## config.mk

```make
export PLATFORM = asap7
export DESIGN_NAME = imem_loader
export DESIGN_NICKNAME = d
export VERILOG_FILES = /design/src/rtl/imem_loader_pkg.sv /design/src/rtl/imem_loader_byte_packer.sv /design/src/rtl/imem_loader.sv
export SDC_FILE = /design/constraint.sdc
export NUM_CORES = 1
export LEC_CHECK = 0
export ABC_AREA = 0
export BUFFER_PORTS_ARGS = -buffer_cell BUFx2_ASAP7_75t_R
export CAP_MARGIN = 0
export CORE_UTILIZATION = 47
export CORNER = TC
export DETAILED_ROUTE_END_ITERATION = 8
export HOLD_SLACK_MARGIN = 3.0
export PLACE_DENSITY_LB_ADDON = 0.15
export SLEW_MARGIN = 15
export SYNTH_ARGS = -nofsm -noshare
export SYNTH_HDL_FRONTEND = slang
export SYNTH_SLANG_ARGS = --single-unit
```

## constraint.sdc

```tcl
# times in ps, capacitances in fF
create_clock -name clk -period 700 [get_ports clk]
set_input_delay 140 -clock clk [delete_from_list [all_inputs] [get_ports clk]]
set_output_delay 140 -clock clk [all_outputs]
set_load 1 [all_outputs]
```

## src/rtl/imem_loader_pkg.sv

```systemverilog
// Shared definitions for the instruction-memory loader; keep depth in step with imem.
package imem_loader_pkg;

    localparam int IMEM_DEPTH  = 64;
    localparam int IMEM_ADDR_W = $clog2(IMEM_DEPTH);

    typedef enum logic [1:0] {
        IDLE,
        LOAD,
        WRITE,
        DONE
    } state_t;

endpackage

```

## src/rtl/imem_loader_byte_packer.sv

```systemverilog
// Byte index counter and little-endian word assembly for the imem loader.
module imem_loader_byte_packer (
    input  logic        clk,
    input  logic        reset,
    input  logic        clear,
    input  logic        take,
    input  logic [7:0]  byte_data,
    output logic [31:0] word,
    output logic        word_full
);

    logic [1:0]  idx;
    logic [23:0] asm_q;

    always_ff @(posedge clk) begin
        if (reset || clear) begin
            idx   <= 2'd0;
            asm_q <= 24'd0;
        end else if (take) begin
            case (idx)
                2'd0:    asm_q[7:0]   <= byte_data;
                2'd1:    asm_q[15:8]  <= byte_data;
                2'd2:    asm_q[23:16] <= byte_data;
                default: ;
            endcase
            idx <= idx + 2'd1;
        end
    end

    // The top byte is never stored: the word is consumed in the same cycle it completes.
    assign word_full = take && (idx == 2'd3);
    assign word      = {byte_data, asm_q};

endmodule

```

## src/rtl/imem_loader.sv

```systemverilog
// Streams a byte-serial program into imem and holds the CPU until the image is complete.
module imem_loader
    import imem_loader_pkg::*;
#(
    parameter int MEM_DEPTH = IMEM_DEPTH,
    parameter int ADDR_W    = IMEM_ADDR_W
) (
    input  logic              clk,
    input  logic              reset,
    input  logic              start,
    input  logic [ADDR_W:0]   word_count,
    input  logic              byte_valid,
    input  logic [7:0]        byte_data,
    output logic              byte_ready,
    output logic              mem_we,
    output logic [ADDR_W-1:0] mem_addr,
    output logic [31:0]       mem_wdata,
    output logic              cpu_hold,
    output logic              busy,
    output logic              done,
    output logic              err
);

    localparam logic [ADDR_W:0] DEPTH_V = (ADDR_W+1)'(MEM_DEPTH);

    state_t            state, state_nxt;
    logic [ADDR_W:0]   count_q;
    logic [ADDR_W-1:0] widx;
    logic [31:0]       pk_word;
    logic              word_full;
    logic              take;
    logic              start_ok;
    logic              count_bad;
    logic              last_word;

    assign take      = byte_valid && byte_ready;
    assign start_ok  = start && (state == IDLE || state == DONE);
    assign count_bad = (word_count == '0) || (word_count > DEPTH_V);
    assign last_word = ({1'b0, widx} == (count_q - 1'b1));

    imem_loader_byte_packer u_byte_packer (
        .clk       (clk),
        .reset     (reset),
        .clear     (start_ok),
        .take      (take),
        .byte_data (byte_data),
        .word      (pk_word),
        .word_full (word_full)
    );

    always_ff @(posedge clk) begin
        if (reset) state <= IDLE;
        else       state <= state_nxt;
    end

    always_comb begin
        state_nxt  = state;
        byte_ready = 1'b0;
        mem_we     = 1'b0;
        busy       = 1'b0;
        done       = 1'b0;
        cpu_hold   = 1'b1;
        case (state)
            IDLE: begin
                if (start) state_nxt = count_bad ? IDLE : LOAD;
            end
            LOAD: begin
                byte_ready = 1'b1;
                busy       = 1'b1;
                if (word_full) state_nxt = WRITE;
            end
            WRITE: begin
                mem_we    = 1'b1;
                busy      = 1'b1;
                state_nxt = last_word ? DONE : LOAD;
            end
            DONE: begin
                done     = 1'b1;
                cpu_hold = 1'b0;
                if (start) state_nxt = count_bad ? IDLE : LOAD;
            end
            default: state_nxt = IDLE;
        endcase
    end

    // Address/data are registered on the 4th byte so they are stable through WRITE and after.
    always_ff @(posedge clk) begin
        if (reset) begin
            err       <= 1'b0;
            count_q   <= '0;
            widx      <= '0;
            mem_addr  <= '0;
            mem_wdata <= '0;
        end else begin
            if (start_ok) begin
                if (count_bad) begin
                    err <= 1'b1;
                end else begin
                    err     <= 1'b0;
                    count_q <= word_count;
                    widx    <= '0;
                end
            end
            if (state == LOAD && word_full) begin
                mem_addr  <= widx;
                mem_wdata <= pk_word;
            end
            if (state == WRITE && !last_word) widx <= widx + 1'b1;
        end
    end

endmodule

```

==> impl_metrics.tcl, run 1 <==
set metrics [dict create \
    drt-initial-drc-count 83 \
    dp.cells 502 \
    totalWireLength_um 925 \
    wire_per_inst_um 1.79 \
    yosysTopAreaCell "DFFHQNx1" \
    finalSetupViolCount 0 \
    rsz0062_at_grt "no" \
    drive_above_1_share_pct 41.9 \
    clkTransAtPathRegs_ps 38 \
    cts_buffers 9 \
    syn_nets 406 \
    htree_levels 3 \
    critPathLaunchType "register" \
    dr.pass1.iters 4 \
    place_area_um2 56.3 \
    ant_nets 0 \
    cp_max_fo 6 \
    fillCellCount 587 \
    num_rows 38 \
    top_layer "M5" \
    cp_num_buf_inv 3 \
    max-cap-violations 0 \
    clock_sinks 80 \
    cp.required_ps 560 \
    crit_path_top_delay_cell "DFFHQNx1" \
    start_util_pct 48.2 \
    grt_pass1_vias 3352 \
    async_flop_share_pct 0 \
    wl_m3_um 403 \
    finalHoldViolCount 0 \
    relSlewSlack_pct 54.0 \
    cp-end-kind "output port" \
    synth_area_leaders "DFFHQNx1 (45%), OA211x2 (16%), NAND2x1 (10%), INVx1 (4.9%), OR3x1 (3.1%)" \
    synthTopCellsByCount "DFFHQNx1 (80), OA211x2 (70), NAND2x1 (61)" \
    stdcell_count 518 \
    p_per_area_nw_per_um2 3960 \
    finalCoreUtilization_pct 54.4 \
    grt_max_degree 64 \
    fin_skew_ps 5.90 \
    status "completed" \
    synth_most_common_cell "DFFHQNx1" \
    timing.fmax_mhz 2720 \
    syn2layout_area_growth_pct 12.9 \
    fp.dieArea_um2 156 \
    worstPathArrival_ps 228 \
    wl_m2_um 393 \
    synth_cells 387 \
    vias 3410 \
    synth-seq-cells 80 \
    cts_root_buf "BUFx2" \
    fin_crit_ps 368 \
    postCtsSetupRepairBufs 0 \
    syn_area_per_cell_um2 0.133 \
    ys_seq_area_share_pct 45.3 \
    final_nets 458 \
    clk_latency_ps 65 \
    routed_via_density 6.58 \
    worst_pin_slew_ps 147 \
    n_antenna_cell 0 \
    drc 0 \
    dr_wl_m4_um 83 \
    dieWidth_um 12.5 \
    ir_drop_uv 1470 \
    track_usage_pct 7.63 \
    crit_chain "INVx1, NAND2x1, INVx1, BUFx2" \
    grt_pass1_wl_mm 1.50 \
    die_h_um 12.5 \
    fin_tns_setup_ps 0 \
    pin_count 63 \
    grt-ovfl-total 0 \
    final.period_utilization_pct 52.5 \
    cp_common_cell "INVx1" \
    clockBufferDepth 2 \
    hold_class "register to register" \
    dp_hpwl_um 631 \
    finalInstanceArea_um2 58.2 \
    coreArea_um2 107 \
    cts-resized-gates 0 \
    hold_buffers 0 \
    slew_violations 0 \
    numPortBuffers 62 \
    netlist_area_um2 51.5 \
    synth_cell_types 28 \
    path_delay_family "flip-flops" \
    slowest_delay_ps 77 \
    p_leak_nw 57.2 \
    gp_congestion 0.521 \
    cts_tree "built" \
    ys.flop_type "DFFHQNx1" \
    yosysTopAreaCellShare_pct 45.3 \
    yosys_warnings 1 \
    crit_type "register to output port" \
]
[where the power goes]
| group | switching, mW | internal, mW | total (mW) |
|---|---|---|---|
| registers | 0.00218 | 0.136 | 0.138 |
| logic | 0.00948 | 0.00921 | 0.0187 |
| clock network | 0.0448 | 0.0286 | 0.0734 |
[worst min-delay path: stages, from the launching register on]
cell and delay, ps:
DFFHQNx1 53, INVx1 10, OA211x2 31
[layout make-up]
type / count / area (um2) / share of cell area [%]
Multi-Input combinational cell: 225 / 23.6 / 40.5
Sequential cell: 80 / 23.3 / 40.1
Timing Repair Buffer: 65 / 5.19 / 8.92
Inverter: 58 / 2.54 / 4.36
Tap cell: 76 / 2.22 / 3.81
Clock buffer: 12 / 1.18 / 2.03
Clock inverter: 2 / 0.146 / 0.251
[path summary, 6_finish.rpt]
path | startpoint | to | slack [ps] | cells past startpoint
worst min register to register | mem_wdata[9] | mem_wdata[9] | 74 | 2
worst max-delay path | state[1] | mem_we | 332 | 4
worst min-delay path | mem_wdata[9] | mem_wdata[9] | 74 | 2
worst max register to register | state[1] | mem_wdata[15] | 343 | 6
[logic make-up (layout without fill, tap and decap cells)]
group | count (synthesis) | in the layout | synth area share, %
xor+xnor | 8 | 8 | 2.49
compound gates | 96 | 96 | 21.5
buf+inv | 82 | 137 | 8.94
simple gates | 121 | 121 | 21.8
flops | 80 | 80 | 45.3
[routing by layer]
metal	vias up	global-route usage (%)
M1	1401	-
M5	0	3.03
M6	0	0
M2	1815	17.9
M7	-	0
M4	49	3.38
M3	145	13.5
[metrics by stage]
step | setup WS (ps) | hold WS, ps | total power [mW]
4_1_cts | 287 | 74.9 | 0.231
2_1_floorplan | 342 | 76.0 | 0.159
5_1_grt | 319 | 76.1 | 0.237
3_5_place_dp | 224 | 75.5 | 0.163
3_3_place_gp | 224 | 75.6 | 0.163
6_report | 332 | 74.4 | 0.230
[registers in the layout, summed over array words and instances (netlist names)]
| register | count |
|---|---|
| mem_wdata | 32 |
| u_byte_packer.asm_q | 24 |
| count_q | 7 |
| mem_addr | 6 |
| widx | 6 |
| state | 2 |
| u_byte_packer.idx | 2 |
| err | 1 |
[cells in the final DEF, fill, tap and decap left out, types with 2 or more instances in the layout]
| cell type | count |
|---|---|
| OR4x1 | 3 |
| AND2x2 | 5 |
| OR3x1 | 18 |
| AND3x1 | 10 |
| OAI21x1 | 2 |
| INVx3 | 2 |
| AO21x1 | 7 |
| NAND2x1 | 61 |
| DFFHQNx1 | 80 |
| AOI21x1 | 6 |
| NOR2x2 | 2 |
| XNOR2x2 | 3 |
| XOR2x2 | 5 |
| NOR2x1 | 5 |
| OA211x2 | 70 |
| INVx1 | 58 |
| BUFx10 | 2 |
| OR2x2 | 8 |
| BUFx2 | 71 |
| AND4x1 | 5 |
| OA21x2 | 9 |
Note: power is estimated with default switching activity, not from simulation.
==> run 2, diff against run 1 <==
- clock period: 700 -> 330 ps (I/O delays scaled with it)
==> run 2 against run 1 <==
Sequential cell count unchanged. Critical path depth increased by 2. Core utilization is 0.40 points higher. Cell count grew 0.97%. Global-route usage is 0.28 points lower. Wire length shrank 1.3%. Sequential share of layout area down 0.29 points. Register-to-register slack got worse by 320 ps.
==> impl_metrics.tcl, run 2 (synthesis gave the netlist of run 1 again) <==
set metrics [dict create \
    status "completed" \
    start_util_pct 48.2 \
    worst_slack_ps 23.0 \
    track_usage_pct 7.35 \
    worstPathArrival_ps 369 \
    top_register "mem_wdata" \
    place_area_um2 56.9 \
    dp_hpwl_um 652 \
    routed_via_density 6.56 \
    finalSetupViolCount 0 \
    wl_m3_um 383 \
    p_seq_share_pct 56.8 \
    min-delay-start "word_count[3]" \
    postCtsSetupRepairBufs 0 \
    wl_m2_um 404 \
    top_layer "M5" \
    worstRegToRegCells 6 \
    clock_sinks 80 \
    hold_class "primary input to register" \
    finalHoldViolCount 0 \
    gp_congestion 0.519 \
    clk_latency_ps 64 \
    swShare_pct 23.2 \
    dp.cells 509 \
    fin_tns_setup_ps 0 \
    crit_type "register to register" \
    die_h_um 12.5 \
    final_nets 463 \
    coreArea_um2 107 \
    dieWidth_um 12.5 \
    regToRegSetupSlack_ps 23 \
    pin_count 63 \
    grt_max_degree 64 \
    top_regs "mem_wdata: 32 flops, u_byte_packer.asm_q: 24 flops, count_q: 7 flops" \
    cp-end-kind "register" \
    num_rows 38 \
    fin_crit_ps 307 \
    timing.fmax_mhz 3260 \
    cts_buffers 9 \
    n_antenna_cell 0 \
    final_common_cell "DFFHQNx1" \
    critPathLaunchType "register" \
    grt_pass1_vias 3164 \
    final.period_utilization_pct 93.0 \
    clkTransAtPathRegs_ps 35 \
    dr_wl_m4_um 89 \
    ir_drop_uv 3740 \
    htree_levels 3 \
    clkPwrFrac_pct 35.2 \
    p_int_mw 0.396 \
    wire_per_inst_um 1.75 \
    fp.dieArea_um2 156 \
    drt-initial-drc-count 112 \
    syn2layout_area_growth_pct 13.8 \
    dr.pass1.iters 4 \
    totalWireLength_um 913 \
    grt_pass1_wl_mm 1.45 \
    drc 0 \
    whs_path_depth 2 \
    switchingPower_mw 0.120 \
    pwr-share-comb_pct 8.0 \
    drive_above_1_share_pct 42.7 \
    vias 3431 \
    ant_nets 0 \
    rsz0062_at_grt "no" \
    worst_pin_slew_ps 139 \
    cp_max_fo 63 \
    max-cap-violations 0 \
    grt-ovfl-total 0 \
    relSlewSlack_pct 56.7 \
    p_leak_nw 57.4 \
    largest_reg_flops 32 \
    dp_slack_ps 19.2 \
    p_per_area_nw_per_um2 8800 \
    layout_common_cells "DFFHQNx1 (80), BUFx2 (72), OA211x2 (70)" \
    timing.hold.ws_ps 30.4 \
    clockBufferDepth 2 \
    numPortBuffers 62 \
    r2r-start "state[1]" \
    fin_skew_ps 5.89 \
    cts_tree "built" \
    cts_root_buf "BUFx2" \
    stdcell_count 523 \
    holdPathEnd "count_q[3]" \
    finalInstanceArea_um2 58.6 \
    r2r_end "mem_wdata[2]" \
    cp.required_ps 392 \
    slew_violations 0 \
]
## run 2: cell count changes in the layout (fill, tap and decap cells not counted), sizes merged
cell,delta
INV,-1
BUF,+6
## run 2: layer usage
metal	track usage, %	vias up
M1	-	1411
M2	18.4	1809
M3	12.5	166
M4	2.75	45
M5	2.84	0
M6	0	0
M7	0	-
## run 2: area by class of cell
type                            instances  area [um2]
Fill cell                             565        48.3
Multi-Input combinational cell        225        23.6
Timing Repair Buffer                   70        5.28
Inverter                               58        2.54
Clock inverter                          1      0.0729
Clock buffer                           13        1.57
Sequential cell                        80        23.3
Tap cell                               76        2.22
## run 2: worst max path at each step
stage / startpoint / endpoint / slack [ps] / depth (start not counted)
6_report: state[1] / mem_wdata[2] / 23 / 6
2_1_floorplan: word_count[5] / count_q[2] / 46 / 7
5_1_grt: state[1] / mem_wdata[2] / 6 / 6
3_5_place_dp: word_count[5] / widx[4] / 19 / 7
3_3_place_gp: word_count[5] / widx[5] / 22 / 7
4_1_cts: state[1] / mem_wdata[2] / 23 / 6
## run 2: what timing repair did
action	4_1_cts	5_1_grt
hold buffers	0	0
endpoints found under the setup margin	0	9
gates resized for setup	0	1
## run 2: power by group through the flow
| stage | Clock [mW] | Sequential [mW] | Combinational [mW] |
|---|---|---|---|
| finish | 0.181 | 0.293 | 0.0413 |
| global route | 0.192 | 0.293 | 0.0434 |
| CTS | 0.184 | 0.293 | 0.0414 |
| detailed placement | 0 | 0.306 | 0.0413 |
| global placement | 0 | 0.306 | 0.0410 |
| floorplan | 0 | 0.305 | 0.0325 |
## run 2: metrics by stage
step | power, mW | utilization, %
after global routing | 0.528 | 54.8
after floorplan | 0.338 | -
after global placement | 0.347 | 53.3
after detailed placement | 0.347 | 53.3
final | 0.516 | 54.8
after CTS | 0.518 | 54.8
## run 2: worst max-delay path, stage by stage (launching register included)
cell and delay (ps):
DFFHQNx1 75, INVx1 24, OR4x2 67, NOR2x2 16, BUFx6f 44, NAND2x1 18, OA211x2 39
==> run 3, diff against run 2 <==
- CORE_UTILIZATION: 47 -> 51
- SETUP_SLACK_MARGIN: unset -> 15.0
==> run 3 against run 2 <==
Non-clock buffer count is 2 higher. Wire length stayed put. First-iteration DRC count is 9.8% lower. Via count is 2.4% higher. Sequential share of layout area is 0.74 points lower. Sequential power hardly changed. Core utilization is 6.7 points higher. Sequential cell count stayed put. Largest power group unchanged. Highest routed layer unchanged.
==> impl_metrics.tcl, run 3 (synthesis gave the netlist of run 1 again) <==
set metrics [dict create \
    top_regs "mem_wdata: 32 flops, u_byte_packer.asm_q: 24 flops, count_q: 7 flops" \
    fin_skew_ps 7.92 \
    numPortBuffers 62 \
    final_nets 465 \
    power_mw 0.571 \
    grt-busiest-layer "M2" \
    relSlewSlack_pct 56.4 \
    wire_per_inst_um 1.75 \
    cts_tree "built" \
    finalHoldViolCount 0 \
    dp_hpwl_um 656 \
    crit_chain "INVx1, OR4x2, NOR2x2, BUFx10, OA211x2" \
    top_register "mem_wdata" \
    start_util_pct 53.1 \
    syn2layout_area_growth_pct 15.9 \
    worstPathArrival_ps 355 \
    fin_tns_setup_ps 0 \
    finalSetupViolCount 0 \
    ant_nets 0 \
    num_rows 36 \
    totalWireLength_um 913 \
    clock_sinks 80 \
    drc 0 \
    clk_latency_ps 68 \
    grt-ovfl-total 0 \
    drive_above_1_share_pct 43.2 \
    drt-initial-drc-count 101 \
    n_antenna_cell 0 \
    m3_usage_pct 13.2 \
    worst_slack_ps 26.6 \
    p_per_area_nw_per_um2 9570 \
    htree_levels 3 \
    min-delay-start "word_count[4]" \
    clockBufferDepth 2 \
    grt_max_degree 62 \
    stdcell_count 523 \
    vias 3515 \
    fp.dieArea_um2 145 \
    grt_pass1_wl_mm 1.49 \
    coreArea_um2 97.1 \
    hold_class "primary input to register" \
    timing.fmax_mhz 3300 \
    r2r_end "mem_addr[1]" \
    final_common_cell "DFFHQNx1" \
    clkTransAtPathRegs_ps 43 \
    m4_usage_pct 2.80 \
    dr.pass1.iters 3 \
    dp.cells 506 \
    cp-end-kind "register" \
    track_usage_pct 7.76 \
    holdPathEnd "count_q[4]" \
    ir_drop_uv 4330 \
    grt_pass1_vias 3257 \
    dp_slack_ps 16.2 \
    final.period_utilization_pct 91.9 \
    grtUsagem2_pct 19.1 \
    worst_pin_slew_ps 140 \
    whs_path_depth 2 \
    fillCellCount 511 \
    dieWidth_um 12.1 \
    cts_buffers 9 \
    pin_count 63 \
    crit_type "register to register" \
    slew_violations 0 \
    largest_reg_flops 32 \
    critPathLaunchType "register" \
    cts_root_buf "BUFx2" \
    crit_path_top_delay_cell "OR4x2" \
    cp_max_fo 61 \
    routed_via_density 6.72 \
    regToRegSetupSlack_ps 27 \
    die_h_um 12.1 \
    fin_crit_ps 303 \
    gp_congestion 0.566 \
    finalCoreUtilization_pct 61.5 \
    status "completed" \
    max-cap-violations 0 \
    rsz0062_at_grt "no" \
    p_leak_nw 59.3 \
    layout_common_cells "DFFHQNx1 (80), BUFx2 (72), OA211x2 (70)" \
    r2r-start "state[1]" \
    slowest_delay_ps 68 \
    worstRegToRegCells 5 \
    cp.required_ps 382 \
]
-- run 3: stage by stage --
| stage | cell area (um2) | hold WS, ps |
|---|---|---|
| after CTS | 59.6 | 23.7 |
| final | 59.7 | 25.0 |
| after floorplan | 51.5 | 76.0 |
| after global routing | 59.7 | 19.7 |
| after detailed placement | 57.0 | 75.5 |
| after global placement | 57.0 | 75.6 |
-- run 3: worst max-delay path by stage --
stage / end / from / depth (start not counted) / slack (ps)
finish: mem_addr[1] / state[1] / 5 / 27
global placement: widx[2] / word_count[5] / 7 / 22
floorplan: count_q[2] / word_count[5] / 7 / 46
CTS: mem_wdata[28] / state[1] / 5 / 23
detailed placement: widx[2] / word_count[5] / 7 / 16
global route: widx[5] / count_q[1] / 6 / 20
-- run 3: critical path: cells and delay by family, from the launching register on --
kind	cells	cell delay [ps]
simple gates	2	90
flops	1	65
buf+inv	2	55
compound gates	1	46
-- run 3: final cells by class --
class / instances / area, um2 / share of cell area (%)
Inverter: 58 / 2.54 / 4.25
Timing Repair Buffer: 72 / 5.57 / 9.33
Multi-Input combinational cell: 225 / 23.6 / 39.5
Clock inverter: 2 / 0.423 / 0.708
Sequential cell: 80 / 23.3 / 39.1
Tap cell: 72 / 2.10 / 3.52
Clock buffer: 14 / 2.16 / 3.61
-- run 3: report_power, final --
group / total, mW / switching [mW] / internal, mW
Sequential: 0.293 / 0.00401 / 0.289
Clock: 0.237 / 0.107 / 0.130
Combinational: 0.0421 / 0.0212 / 0.0209
-- run 3: metal layers --
metal  wire, um  vias up
M6            0        0
M1            -     1417
M5           45        0
M4           89       43
M3          394      223
M7            0        -
M2          383     1832
-- run 3: repair_timing --
item	in CTS	in global routing
setup endpoints to repair	0	26
resized for setup	0	1
setup buffers	0	1
endpoints found under the hold margin	0	0
hold buffers	0	0
